<file path="src/rtl/multicycle_sequencer_if.sv">
// Memory handshake bundle between the multi-cycle sequencer and the
// instruction/data memories.
interface multicycle_sequencer_if;
  logic imem_req;
  logic imem_ready;
  logic dmem_req;
  logic dmem_we;
  logic dmem_ready;

  modport master (
    output imem_req,
    output dmem_req,
    output dmem_we,
    input  imem_ready,
    input  dmem_ready
  );

  modport slave (
    input  imem_req,
    input  dmem_req,
    input  dmem_we,
    output imem_ready,
    output dmem_ready
  );
endinterface

</file>
<file path="src/rtl/multicycle_sequencer.sv">
// Multi-cycle SimpleRisc control FSM: steps FETCH/DECODE/EXEC/MEM/WB, drives
// datapath strobes, traps memory timeouts and counts retired instructions.
module multicycle_sequencer #(
  parameter int unsigned TIMEOUT = 64,
  parameter int unsigned CNT_W   = 16
) (
  input  logic                   clk,
  input  logic                   rst_n,
  input  logic                   i_run,
  input  logic                   i_is_ld,
  input  logic                   i_is_st,
  input  logic                   i_is_wb,
  input  logic                   i_is_beq,
  input  logic                   i_is_bgt,
  input  logic                   i_is_ubranch,
  input  logic                   i_is_call,
  input  logic                   i_is_ret,
  input  logic                   i_flag_eq,
  input  logic                   i_flag_gt,
  multicycle_sequencer_if.master mem_if,
  output logic                   o_ir_we,
  output logic                   o_alu_en,
  output logic                   o_rf_we,
  output logic [1:0]             o_wb_sel,
  output logic                   o_pc_we,
  output logic [1:0]             o_pc_sel,
  output logic                   o_busy,
  output logic                   o_err,
  output logic [CNT_W-1:0]       o_retired_cnt
);

  localparam int unsigned        WAIT_W    = $clog2(TIMEOUT + 1);
  localparam logic [WAIT_W-1:0]  WAIT_LAST = WAIT_W'(TIMEOUT - 1);
  localparam logic [1:0]         WB_ALU    = 2'd0;
  localparam logic [1:0]         WB_MEM    = 2'd1;
  localparam logic [1:0]         WB_PC4    = 2'd2;
  localparam logic [1:0]         PC_SEQ    = 2'd0;
  localparam logic [1:0]         PC_BR     = 2'd1;
  localparam logic [1:0]         PC_RET    = 2'd2;

  typedef enum logic [2:0] {
    S_IDLE, S_FETCH, S_DECODE, S_EXEC, S_MEM, S_WB, S_ERR
  } state_e;

  typedef struct packed {
    logic ld;
    logic st;
    logic wb;
    logic beq;
    logic bgt;
    logic ubr;
    logic call;
    logic ret;
  } ctl_t;

  state_e             r_state, w_state_nxt;
  logic [WAIT_W-1:0]  r_wait, w_wait_nxt;
  ctl_t               r_ctl, w_ctl_nxt, w_ctl_in;
  logic [CNT_W-1:0]   r_retired_cnt;
  logic               r_err;
  logic               w_taken;

  assign w_ctl_in = '{ld: i_is_ld, st: i_is_st, wb: i_is_wb, beq: i_is_beq,
                      bgt: i_is_bgt, ubr: i_is_ubranch, call: i_is_call,
                      ret: i_is_ret};

  // Unconditional branch only counts when no conditional branch is decoded.
  assign w_taken = r_ctl.call | r_ctl.ret | (r_ctl.beq & i_flag_eq) |
                   (r_ctl.bgt & i_flag_gt) |
                   (r_ctl.ubr & ~r_ctl.beq & ~r_ctl.bgt);

  always_comb begin
    w_state_nxt     = r_state;
    w_wait_nxt      = '0;
    w_ctl_nxt       = r_ctl;
    o_ir_we         = 1'b0;
    o_alu_en        = 1'b0;
    o_rf_we         = 1'b0;
    o_wb_sel        = WB_ALU;
    o_pc_we         = 1'b0;
    o_pc_sel        = PC_SEQ;
    mem_if.imem_req = 1'b0;
    mem_if.dmem_req = 1'b0;
    mem_if.dmem_we  = 1'b0;
    case (r_state)
      S_IDLE: begin
        if (i_run) w_state_nxt = S_FETCH;
      end
      S_FETCH: begin
        mem_if.imem_req = 1'b1;
        if (mem_if.imem_ready) begin
          o_ir_we     = 1'b1;
          w_state_nxt = S_DECODE;
        end else if (r_wait == WAIT_LAST) begin
          w_state_nxt = S_ERR;
        end else begin
          w_wait_nxt = r_wait + WAIT_W'(1);
        end
      end
      S_DECODE: begin
        w_ctl_nxt   = w_ctl_in;
        w_state_nxt = S_EXEC;
      end
      S_EXEC: begin
        o_alu_en = 1'b1;
        if (r_ctl.ld | r_ctl.st) begin
          w_state_nxt = S_MEM;
        end else if (r_ctl.call) begin
          o_rf_we  = 1'b1;
          o_wb_sel = WB_PC4;
          o_pc_we  = 1'b1;
          o_pc_sel = PC_BR;
        end else if (r_ctl.ret) begin
          o_pc_we  = 1'b1;
          o_pc_sel = PC_RET;
        end else if (r_ctl.beq | r_ctl.bgt | r_ctl.ubr) begin
          o_pc_we  = 1'b1;
          o_pc_sel = w_taken ? PC_BR : PC_SEQ;
        end else if (r_ctl.wb) begin
          w_state_nxt = S_WB;
        end else begin
          o_pc_we = 1'b1;
        end
      end
      S_MEM: begin
        mem_if.dmem_req = 1'b1;
        mem_if.dmem_we  = r_ctl.st;
        if (mem_if.dmem_ready) begin
          if (r_ctl.ld) w_state_nxt = S_WB;
          else          o_pc_we     = 1'b1;
        end else if (r_wait == WAIT_LAST) begin
          w_state_nxt = S_ERR;
        end else begin
          w_wait_nxt = r_wait + WAIT_W'(1);
        end
      end
      S_WB: begin
        o_rf_we  = 1'b1;
        o_wb_sel = r_ctl.ld ? WB_MEM : WB_ALU;
        o_pc_we  = 1'b1;
      end
      S_ERR: begin
      end
      default: w_state_nxt = S_IDLE;
    endcase
    // A PC update retires the instruction; run is only honoured here.
    if (o_pc_we) begin
      w_state_nxt = i_run ? S_FETCH : S_IDLE;
      w_ctl_nxt   = '0;
    end
  end

  always_ff @(posedge clk or negedge rst_n) begin
    if (!rst_n) begin
      r_state       <= S_IDLE;
      r_wait        <= '0;
      r_ctl         <= '0;
      r_retired_cnt <= '0;
      r_err         <= 1'b0;
    end else begin
      r_state <= w_state_nxt;
      r_wait  <= w_wait_nxt;
      r_ctl   <= w_ctl_nxt;
      r_err   <= r_err | (w_state_nxt == S_ERR);
      if (o_pc_we) r_retired_cnt <= r_retired_cnt + CNT_W'(1);
    end
  end

  assign o_busy        = (r_state != S_IDLE) && (r_state != S_ERR);
  assign o_err         = r_err;
  assign o_retired_cnt = r_retired_cnt;

endmodule
</file>
<file path="src/flat_wrapper.sv">
// flat-port wrapper written by rule: the top's interface ports become plain ports
module multicycle_sequencer_flat 
#(
  parameter int unsigned TIMEOUT = 64,
  parameter int unsigned CNT_W   = 16
)
  (clk, rst_n, i_run, i_is_ld, i_is_st, i_is_wb, i_is_beq, i_is_bgt, i_is_ubranch, i_is_call, i_is_ret, i_flag_eq, i_flag_gt, o_ir_we, o_alu_en, o_rf_we, o_wb_sel, o_pc_we, o_pc_sel, o_busy, o_err, o_retired_cnt, mem_if_imem_req, mem_if_dmem_req, mem_if_dmem_we, mem_if_imem_ready, mem_if_dmem_ready);
  multicycle_sequencer_if mem_if_i ();
  input  logic clk;
  input  logic rst_n;
  input  logic i_run;
  input  logic i_is_ld;
  input  logic i_is_st;
  input  logic i_is_wb;
  input  logic i_is_beq;
  input  logic i_is_bgt;
  input  logic i_is_ubranch;
  input  logic i_is_call;
  input  logic i_is_ret;
  input  logic i_flag_eq;
  input  logic i_flag_gt;
  output logic o_ir_we;
  output logic o_alu_en;
  output logic o_rf_we;
  output logic [1:0] o_wb_sel;
  output logic o_pc_we;
  output logic [1:0] o_pc_sel;
  output logic o_busy;
  output logic o_err;
  output logic [CNT_W-1:0] o_retired_cnt;
  output wire logic [$bits(mem_if_i.imem_req)-1:0] mem_if_imem_req;
  output wire logic [$bits(mem_if_i.dmem_req)-1:0] mem_if_dmem_req;
  output wire logic [$bits(mem_if_i.dmem_we)-1:0] mem_if_dmem_we;
  input wire logic [$bits(mem_if_i.imem_ready)-1:0] mem_if_imem_ready;
  input wire logic [$bits(mem_if_i.dmem_ready)-1:0] mem_if_dmem_ready;
  assign mem_if_imem_req = mem_if_i.imem_req;
  assign mem_if_dmem_req = mem_if_i.dmem_req;
  assign mem_if_dmem_we = mem_if_i.dmem_we;
  assign mem_if_i.imem_ready = mem_if_imem_ready;
  assign mem_if_i.dmem_ready = mem_if_dmem_ready;
  multicycle_sequencer #(.TIMEOUT(TIMEOUT), .CNT_W(CNT_W)) u_core (.clk(clk), .rst_n(rst_n), .i_run(i_run), .i_is_ld(i_is_ld), .i_is_st(i_is_st), .i_is_wb(i_is_wb), .i_is_beq(i_is_beq), .i_is_bgt(i_is_bgt), .i_is_ubranch(i_is_ubranch), .i_is_call(i_is_call), .i_is_ret(i_is_ret), .i_flag_eq(i_flag_eq), .i_flag_gt(i_flag_gt), .mem_if(mem_if_i), .o_ir_we(o_ir_we), .o_alu_en(o_alu_en), .o_rf_we(o_rf_we), .o_wb_sel(o_wb_sel), .o_pc_we(o_pc_we), .o_pc_sel(o_pc_sel), .o_busy(o_busy), .o_err(o_err), .o_retired_cnt(o_retired_cnt));
endmodule
</file>
<file path="config.mk">
export PLATFORM = ihp-sg13g2
export DESIGN_NAME = multicycle_sequencer_flat
export DESIGN_NICKNAME = d
export VERILOG_FILES = /design/src/rtl/multicycle_sequencer_if.sv /design/src/rtl/multicycle_sequencer.sv /design/src/flat_wrapper.sv
export SDC_FILE = /design/constraint.sdc
export NUM_CORES = 1
export LEC_CHECK = 0
export BUFFER_PORTS_ARGS = -buffer_cell sg13g2_buf_2
export CELL_PAD_IN_SITES_DETAIL_PLACEMENT = 0
export CELL_PAD_IN_SITES_GLOBAL_PLACEMENT = 1
export CORE_ASPECT_RATIO = 2
export CORE_MARGIN = 20
export CORE_UTILIZATION = 30
export DETAILED_ROUTE_END_ITERATION = 10
export MAX_ROUTING_LAYER = Metal4
export PLACE_DENSITY_LB_ADDON = 0.1
export SLEW_MARGIN = 30
export SYNTH_ARGS = -nofsm -noshare
export SYNTH_HDL_FRONTEND = slang
export SYNTH_SLANG_ARGS = --single-unit
</file>
<file path="constraint.sdc">
create_clock -name clk -period 1.31 [get_ports clk]
set_input_delay 0.0655 -clock clk [delete_from_list [all_inputs] [get_ports clk]]
set_output_delay 0.0655 -clock clk [all_outputs]
set_load 0.01 [all_outputs]
</file>
==> out/metrics.yaml, run 1 <==
muxShareOfSynthArea: 0
synth_xor_area_frac: 0.0934
path_max_fanout: 6
relSlewSlack: 0.906
run_status: "finished, final reports clean"
grt_first_pass_wirelength_um: 11100
synth-simple-area-share: 0.227
cts_made_buffers: 9
layout_commonest_cell: "buf_2"
synth_seq_cells: 35
cts-htree-levels: 3
io_pins: 44
start_util: 0.309
tritoncts: "done"
clkSinkCount: 35
layout_common_cells: "buf_2 (47), dfrbpq_1 (35), nor2_1 (22), buf_1 (22), inv_1 (20)"
finalPower_mw: 3.58
place_area_um2: 3740
finalCoreUtilization: 0.380
vias: 1492
syn-num-nets: 204
yosysSeqAreaShare: 0.525
crit_type: "reg -> reg"
syn_area_per_cell_um2: 17.3
drv_fanout: 0
rsz0062_at_grt: "no"
drc: 0
clk_pin_slew_ns: 0.03
max_cap_violations: 0
grt_max_degree: 9
setup_viol: 0
overflow: 0
diodes: 0
period_share: 0.909
finalWeightedCongestion: 0.663
area_delta_synth_final_pct: 22.7
nNetsFinal: 278
n_fill_cell: 698
cp_data_arrival_time_ns: 1.23
power_density_nw_per_um2: 894
worstHoldPathType: "in -> reg"
ys_warn_count: 1
core-area_um2: 10500
clock_latency_ns: 0.17
cts-root-buf: "buf_8"
first_iter_violations: 53
wl_per_cell_um: 27.8
io_buffers: 43
drive_gt1_frac: 0.252
grt_pass1_vias: 1571
nWellTaps: 0
synth_comb_area_leader: "simple AND/OR/NAND/NOR gates"
worst_slew_pin_slew_ns: 0.237
setup-tns-final_ns: 0
syn_inst: 189
final-seq-area_um2: 1710
rows: 38
synth_compound_area_frac: 0.0983
hpwl_um: 5850
track_usage: 0.0703
final-max-slew-violation-count: 0
end_kind: "register"
clock_skew_ns: 0.00113
dr.pass1.iters: 4
ir_worst_vdd_mv: 5.08
wl_um: 7390
period_needed_ns: 1.19
multi_input_area_um2: 1370
max_freq_ghz: 0.840
syn-cell-area_um2: 3260
antenna_found_initial: 0
clockBufferDepth: 2
routed_via_density: 5.61
hold_viol: 0
ys_types: 28
stdcell_area_um2: 4010
die_w_um: 114
dieArea_um2: 21300
critical_path_required_ns: 1.35
dieHeight_um: 188
ant_nets: 0
p_leak_nw: 423
cp-start-kind: "register"
worst max-delay path, stage by stage, from the launching register on:
cell      delay (ns)
dfrbpq_1        0.22
nand2b_1        0.16
a21oi_1         0.14
a22oi_1         0.16
buf_2           0.16
nor3_2          0.10
xor2_1          0.12
state kept, by name, indices dropped and copies added (netlist names):
name / flops
u_core.r_ctl: 8
u_core.o_err: 1
u_core.r_wait: 7
u_core.o_retired_cnt: 16
u_core.r_state: 3
per-stage QoR:
stage	std cells	worst slack [ns]	hold slack (ns)
final	266	0.119	0.0588
after floorplan	189	0.200	0.163
after CTS	264	0.0568	0.0503
after global routing	266	0.0114	0.0512
after detailed placement	250	0.124	0.241
after global placement	250	0.114	0.237
timing repair:
item,4_1_cts,5_1_grt
pin swaps,0,1
gates resized for setup,2,0
setup buffers,0,2
hold buffers,0,0
setup endpoints to repair,1,1
layout make-up:
type,instances,share of cell area
Inverter,15,0.0204
Clock buffer,9,0.0530
Multi-Input combinational cell,132,0.342
Clock inverter,5,0.00679
Timing Repair Buffer,70,0.150
Sequential cell,35,0.428
where the power goes:
group | internal [mW] | total, mW | switching, mW
registers | 1.72 | 1.87 | 0.142
logic | 0.373 | 0.884 | 0.511
clock network | 0.515 | 0.829 | 0.313
cell usage after synthesis, drive strengths merged:
master / number / share of area
xor2: 9 / 0.040
nand2: 17 / 0.038
nand4: 3 / 0.010
a221oi: 2 / 0.0089
nand3: 8 / 0.022
a21o: 1 / 0.0039
and3: 3 / 0.012
o21ai: 13 / 0.036
nor4: 3 / 0.017
a22oi: 4 / 0.013
inv: 15 / 0.025
nor2: 22 / 0.049
dfrbpq: 35 / 0.53
nand2b: 3 / 0.0083
a21oi: 13 / 0.036
and4: 2 / 0.0089
xnor2: 12 / 0.053
nor3: 8 / 0.036
nand3b: 1 / 0.0039
buf: 7 / 0.031
and2: 6 / 0.017
nor2b: 2 / 0.0067
path summary, 6_finish.rpt:
kind | start | to | slack, ns | cells after the start
hold reg to reg | u_core.r_wait[6]$_DFF_PN0_ | u_core.r_wait[6]$_DFF_PN0_ | 0.27 | 1
hold / removal | i_is_ubranch | u_core.r_ctl[2]$_DFFE_PN0P_ | 0.06 | 3
max in group asynchronous | rst_n | u_core.o_retired_cnt[3]$_DFFE_PN0P_ | 0.84 | 2
min in group asynchronous | rst_n | u_core.r_ctl[4]$_DFFE_PN0P_ | 0.17 | 1
setup / recovery | u_core.r_state[1]$_DFF_PN0_ | u_core.o_retired_cnt[12]$_DFFE_PN0P_ | 0.12 | 6
setup reg to reg | u_core.r_state[1]$_DFF_PN0_ | u_core.o_retired_cnt[12]$_DFFE_PN0P_ | 0.12 | 6
logic make-up (layout without fill, tap and decap cells):
logic type,count (synthesis),after routing
buffers and inverters,22,99
xor gates and xnor gates,21,21
AOI/OAI and AO/OA,33,33
and+or+nand+nor,78,78
DFF,35,35
routing by layer:
layer | track usage | wire length (µm) | up-vias
Metal1 | - | - | 815
Metal5 | - | 0 | -
Metal4 | 0 | 66 | 0
Metal3 | 0.0716 | 2950 | 8
Metal2 | 0.139 | 4370 | 669
Note: power is estimated with default switching activity, not from simulation.
==> inputs of run 2 (changes only) <==
SETUP_SLACK_MARGIN = 0.2   (was not set)
==> run 2 against run 1 <==
Effect of this change:
- cell count grew 9.4%
- clock-buffer cell count is the same
- setup slack gained 0.087 ns
- non-clock buffer count grew 25
- clock skew grew 0.0028 ns
- via count grew 11%
- maximum frequency grew 7.9%
- register-to-register slack gained 0.09 ns
- sequential share of layout area shrank 2.3 points
- hold slack lost 0.0031 ns
- core utilization grew 2.6 points
- routed wire length grew 3.3%
- largest cell class unchanged
- largest power group unchanged
==> out/metrics.yaml, run 2 (same netlist as run 1, synthesis figures left out) <==
run_status: "finished, final reports clean"
overflow: 0
setup_viol: 0
finalWeightedCongestion: 0.653
worstHoldPathType: "in -> reg"
cts_made_buffers: 9
p_clk_frac: 0.222
hpwl_um: 5770
finalNonFillerCells: 291
largest_reg_flops: 16
drive_gt1_frac: 0.320
setup-tns-final_ns: 0
io_buffers: 43
nNetsFinal: 303
final-max-slew-violation-count: 0
area_delta_synth_final_pct: 31.1
fin_hold_ws_ns: 0.0557
cts_hold_buffers: 0
cts-htree-levels: 3
ir_worst_vdd_mv: 5.08
core-area_um2: 10500
ant_nets: 0
cp_data_arrival_time_ns: 1.15
multi_input_area_um2: 1410
internal-power_mw: 2.72
clockBufferDepth: 2
grt_max_degree: 9
r2r-start: "u_core.r_state[2]$_DFF_PN0_"
antenna_found_initial: 0
track_usage: 0.0728
clkSinkCount: 35
clock_skew_ns: 0.00393
tritoncts: "done"
dieArea_um2: 21300
p_leak_nw: 403
start_util: 0.309
layout_common_cells: "buf_2 (51), buf_1 (41), dfrbpq_1 (26)"
cp-start-kind: "register"
first_iter_violations: 69
dp_slack_ns: 0.0541
vias: 1654
io_pins: 44
end_kind: "register"
power_density_nw_per_um2: 871
max_cap_violations: 0
rrSetupSlack_ns: 0.21
drv_fanout: 0
worst_slew_pin_slew_ns: 0.267
diodes: 0
grt_first_pass_wirelength_um: 11800
path_max_fanout: 7
dieHeight_um: 188
dr.pass1.iters: 4
finalPower_mw: 3.73
endpoint: "u_core.o_retired_cnt[4]$_DFFE_PN0P_"
die_w_um: 114
clock_latency_ns: 0.17
layout_commonest_cell: "buf_2"
drc: 0
max_freq_ghz: 0.906
reg2reg_depth: 7
rsz0062_at_grt: "yes"
crit_path_start: "u_core.r_state[2]$_DFF_PN0_"
switchingPower_mw: 1.01
sequentialPowerShare: 0.503
period_needed_ns: 1.10
relSlewSlack: 0.893
wl_um: 7630
hold_viol: 0
netSwitchingFraction: 0.270
rows: 38
clk_pin_slew_ns: 0.03
wl_per_cell_um: 26.2
place_inst: 248
nWellTaps: 0
crit_type: "reg -> reg"
finalWorstSetupSlack_ns: 0.206
r2r-end: "u_core.o_retired_cnt[4]$_DFFE_PN0P_"
grt_pass1_vias: 1692
period_share: 0.843
n_fill_cell: 720
cts-root-buf: "buf_8"
routed_via_density: 5.68
final-seq-area_um2: 1730
critical_path_required_ns: 1.36
combPwrFrac: 0.275
-- run 2: cell types whose count changed in the layout (fill, tap and decap cells not counted), moves of 4 or more --
| cell | delta |
|---|---|
| buf_1 | +19 |
| buf_2 | +4 |
| dfrbpq_1 | -9 |
| dfrbpq_2 | +9 |
| nor2_1 | -7 |
| nor2_2 | +7 |
-- run 2: worst min path at each step --
stage,start,to,slack [ns],depth (start not counted)
final,i_is_ret,u_core.r_ctl[0]$_DFFE_PN0P_,0.06,3
after global routing,i_is_ret,u_core.r_ctl[0]$_DFFE_PN0P_,0.04,3
after CTS,i_is_ret,u_core.r_ctl[0]$_DFFE_PN0P_,0.05,3
after detailed placement,i_is_wb,u_core.r_ctl[5]$_DFFE_PN0P_,0.24,3
after global placement,i_is_ld,u_core.r_ctl[7]$_DFFE_PN0P_,0.24,3
after floorplan,rst_n,u_core.o_err$_DFF_PN0_,0.16,0
-- run 2: repair_timing --
item,in CTS,in global routing
resized for setup,12,17
hold endpoints to repair,0,0
endpoints found under the setup margin,33,32
pin swaps,7,4
setup buffers,17,12
-- run 2: final cells by class --
type / instances / area share
clock inverter: 5 / 0.00636
multi-input combinational: 132 / 0.330
timing repair buffer: 95 / 0.190
clock buffer: 9 / 0.0496
inverter: 15 / 0.0199
sequential: 35 / 0.405
-- run 2: routing by layer --
metal,track usage,part of all wire,wire (µm)
Metal2,0.150,0.61,4620
Metal3,0.0694,0.38,2930
Metal4,0,0.010,79
Metal5,-,0,0
-- run 2: worst max-delay path, stage by stage, from the launching register on --
cell	delay, ns
dfrbpq_2	0.20
nand3b_1	0.11
buf_1	0.10
nor2b_2	0.08
a21o_2	0.14
buf_8	0.08
nand4_1	0.14
xnor2_1	0.12
-- run 2: per-stage QoR --
stage,cell area (µm²),utilization
global placement,3730,0.353
detailed placement,3730,0.353
CTS,4140,0.393
global route,4280,0.406
floorplan,3260,-
finish,4280,0.406
-- run 2: power groups by stage --
stage                     logic [mW]  registers [mW]  clock network [mW]
after CTS                      0.952            1.87               0.857
after global placement         0.876            1.87                   0
after detailed placement       0.874            1.87                   0
after global routing            1.14            1.89               0.904
final                           1.02            1.87               0.829
after floorplan                0.545            1.85                   0
==> inputs of run 3 (changes only) <==
ABC_AREA = 1   (was not set)
clock period = 1.13 ns   (was 1.31 ns; I/O delays follow)
==> run 3 against run 2 <==
Effect of this change:
- the flow now finishes with violations (setup timing)
- total power increased by 41%
- final area increased by 10%
- hold slack got worse by 0.011 ns
- die area decreased by 3.6%
- area after synthesis decreased by 5.1%
- setup slack got worse by 0.27 ns
- sequential power increased by 24%
- critical endpoint is now u_core.o_retired_cnt[6]$_DFFE_PN0P_
==> out/metrics.yaml, run 3 <==
run_status: "finished, violations left"
failed_checks: "setup timing"
syn_inst: 199
ys.flop_type: "dfrbpq_1"
syn-cell-area_um2: 3100
layout_common_cells: "buf_2 (59), buf_1 (55), inv_1 (27)"
internal-power_mw: 3.78
wl_metal2_um: 4580
nNetsFinal: 347
start_util: 0.310
track_usage: 0.0709
cp_data_arrival_time_ns: 1.25
grt_first_pass_wirelength_um: 10800
stdcell_area_um2: 4720
crit_type: "reg -> reg"
path_max_fanout: 3
combPwrFrac: 0.373
drv_fanout: 0
largest_reg_flops: 16
switchingPower_mw: 1.46
cts-root-buf: "buf_8"
worst_slew_pin_slew_ns: 0.228
crit_buf_inv: 5
syn-num-nets: 214
grt_pass1_vias: 1722
wl_metal3_um: 2580
grt_max_degree: 9
wl_per_cell_um: 21.5
max_cap_violations: 0
overflow: 0
cts-htree-levels: 3
clock_latency_ns: 0.17
clk_pin_slew_ns: 0.03
final-seq-area_um2: 1740
relSlewSlack: 0.909
finalWeightedCongestion: 0.622
p_clk_frac: 0.185
slowest_delay_ns: 0.20
synth-simple-area-share: 0.240
drive_gt1_frac: 0.436
critical_path_required_ns: 1.18
crit_top_cell: "nand2_2"
clock_skew_ns: 0.00276
dr.pass1.iters: 4
worstPathCellList: "inv_4, nand3_1, inv_2, nand2_2, inv_4, nand2_2, nand2_2, buf_4, buf_8, nand3_1, nor2b_2, a21oi_2, nor2_2"
wl_metal4_um: 76
dieArea_um2: 20600
max_freq_ghz: 0.838
yosysTopAreaCell: "dfrbpq_1"
hold_viol: 0
finalWorstSetupSlack_ns: -0.0640
ys_warn_count: 1
wl_um: 7240
synth_top_area_share: 0.553
clockBufferDepth: 2
synth_xor_area_frac: 0.0515
synth_comb_area_leader: "simple AND/OR/NAND/NOR gates"
yosysMostFrequentCell: "dfrbpq_1"
cp_top_family: "simple AND/OR/NAND/NOR gates"
vias: 1649
io_pins: 44
yosysSeqAreaShare: 0.553
sequentialPowerShare: 0.442
clkSinkCount: 35
cts_hold_buffers: 0
rows: 37
diodes: 0
setup_viol: 18
p_leak_nw: 355
multi_input_area_um2: 1340
power_density_nw_per_um2: 1110
nWellTaps: 0
syn_area_per_cell_um2: 15.6
hpwl_um: 5490
muxShareOfSynthArea: 0
synth_seq_cells: 35
period_needed_ns: 1.19
die_w_um: 112
cts_made_buffers: 9
io_buffers: 43
drc: 0
period_share: 1.06
layout_commonest_cell: "buf_2"
area_delta_synth_final_pct: 52.3
netlist_top_cells_count: "dfrbpq_1 (35), nand2_1 (33), inv_1 (28)"
end_kind: "register"
ir_worst_vdd_mv: 13.2
routed_via_density: 4.89
yosys-top-cells-area: "dfrbpq_1 (55%), nand2_1 (7.7%), o21ai_1 (5.3%), inv_1 (4.9%), nor2_1 (4.2%)"
antenna_found_initial: 0
cp-start-kind: "register"
ys_types: 22
worstHoldPathType: "in -> reg"
dp_slack_ns: -0.0898
slowest_stage: "dfrbpq_2"
tritoncts: "done"
dieHeight_um: 184
final-max-slew-violation-count: 0
synth_compound_area_frac: 0.0866
ant_nets: 0
rsz0062_at_grt: "yes"
first_iter_violations: 62
n_fill_cell: 628
place_area_um2: 3890
netSwitchingFraction: 0.279
core-area_um2: 10000
[run 3: cell types whose count changed after synthesis, sizes merged, moves of 4 or more]
cell   previous run  this run
buf               7         1
and2              6         0
nor2b             2         6
inv              15        34
xor2              9         4
o21ai            13        18
xnor2            12         7
nor3              8        15
a21oi            13         9
nand2            17        36
[run 3: cell families after synthesis]
logic type / count (synthesis)
compound gates: 29
xor+xnor: 11
buf+inv: 35
flops: 35
simple gates: 89
[run 3: power groups by stage]
stage | clock network (mW) | logic, mW | registers, mW
floorplan | 0 | 0.657 | 2.34
global placement | 0 | 1.38 | 2.30
detailed placement | 0 | 1.37 | 2.30
CTS | 0.997 | 1.68 | 2.30
global route | 1.04 | 2.15 | 2.34
finish | 0.969 | 1.95 | 2.32
[run 3: routing by layer]
layer | part of all wire | global-route usage
Metal4 | 0.011 | 0
Metal3 | 0.36 | 0.0670
Metal2 | 0.63 | 0.147
Metal5 | 0 | -
[run 3: path summary, 6_finish.rpt]
| path | slack, ns | cells past startpoint | startpoint | endpoint |
|---|---|---|---|---|
| setup / recovery | -0.06 | 13 | u_core.r_state[2]$_DFF_PN0_ | u_core.o_retired_cnt[6]$_DFFE_PN0P_ |
| hold / removal | 0.04 | 3 | i_is_wb | u_core.r_ctl[5]$_DFFE_PN0P_ |
| setup reg to reg | -0.06 | 13 | u_core.r_state[2]$_DFF_PN0_ | u_core.o_retired_cnt[6]$_DFFE_PN0P_ |
| hold reg to reg | 0.26 | 1 | u_core.r_wait[0]$_DFF_PN0_ | u_core.r_wait[0]$_DFF_PN0_ |
| max in group asynchronous | 0.70 | 2 | rst_n | u_core.r_wait[5]$_DFF_PN0_ |
| min in group asynchronous | 0.13 | 1 | rst_n | u_core.o_retired_cnt[4]$_DFFE_PN0P_ |
[run 3: worst min-delay path, cell delays in order]
cell     delay (ns)
buf_2          0.06
nand2_1        0.03
o21ai_1        0.04
[run 3: area by class of cell]
class | instances | area share
inverters | 34 | 0.0492
repair buffers | 123 | 0.244
clock buffers | 11 | 0.0480
flip-flops and latches | 35 | 0.369
clock inverters | 5 | 0.00576
multi-input cells | 129 | 0.284
[run 3: per-stage QoR]
stage / util / hold slack, ns / cells / TNS, ns / power [mW]
after floorplan: - / 0.154 / 199 / -0.172 / 3.00
after global placement: 0.389 / 0.226 / 287 / -0.435 / 3.68
after detailed placement: 0.389 / 0.225 / 287 / -0.411 / 3.67
after CTS: 0.446 / 0.0363 / 328 / -0.162 / 4.98
after global routing: 0.472 / 0.0398 / 337 / -2.43 / 5.53
final: 0.472 / 0.0444 / 337 / -0.561 / 5.24
[run 3: what timing repair did]
action,CTS,global route
gates resized for setup,29,38
setup buffers,25,9
cloned,0,0
pin swaps,17,13
setup endpoints to repair,40,44
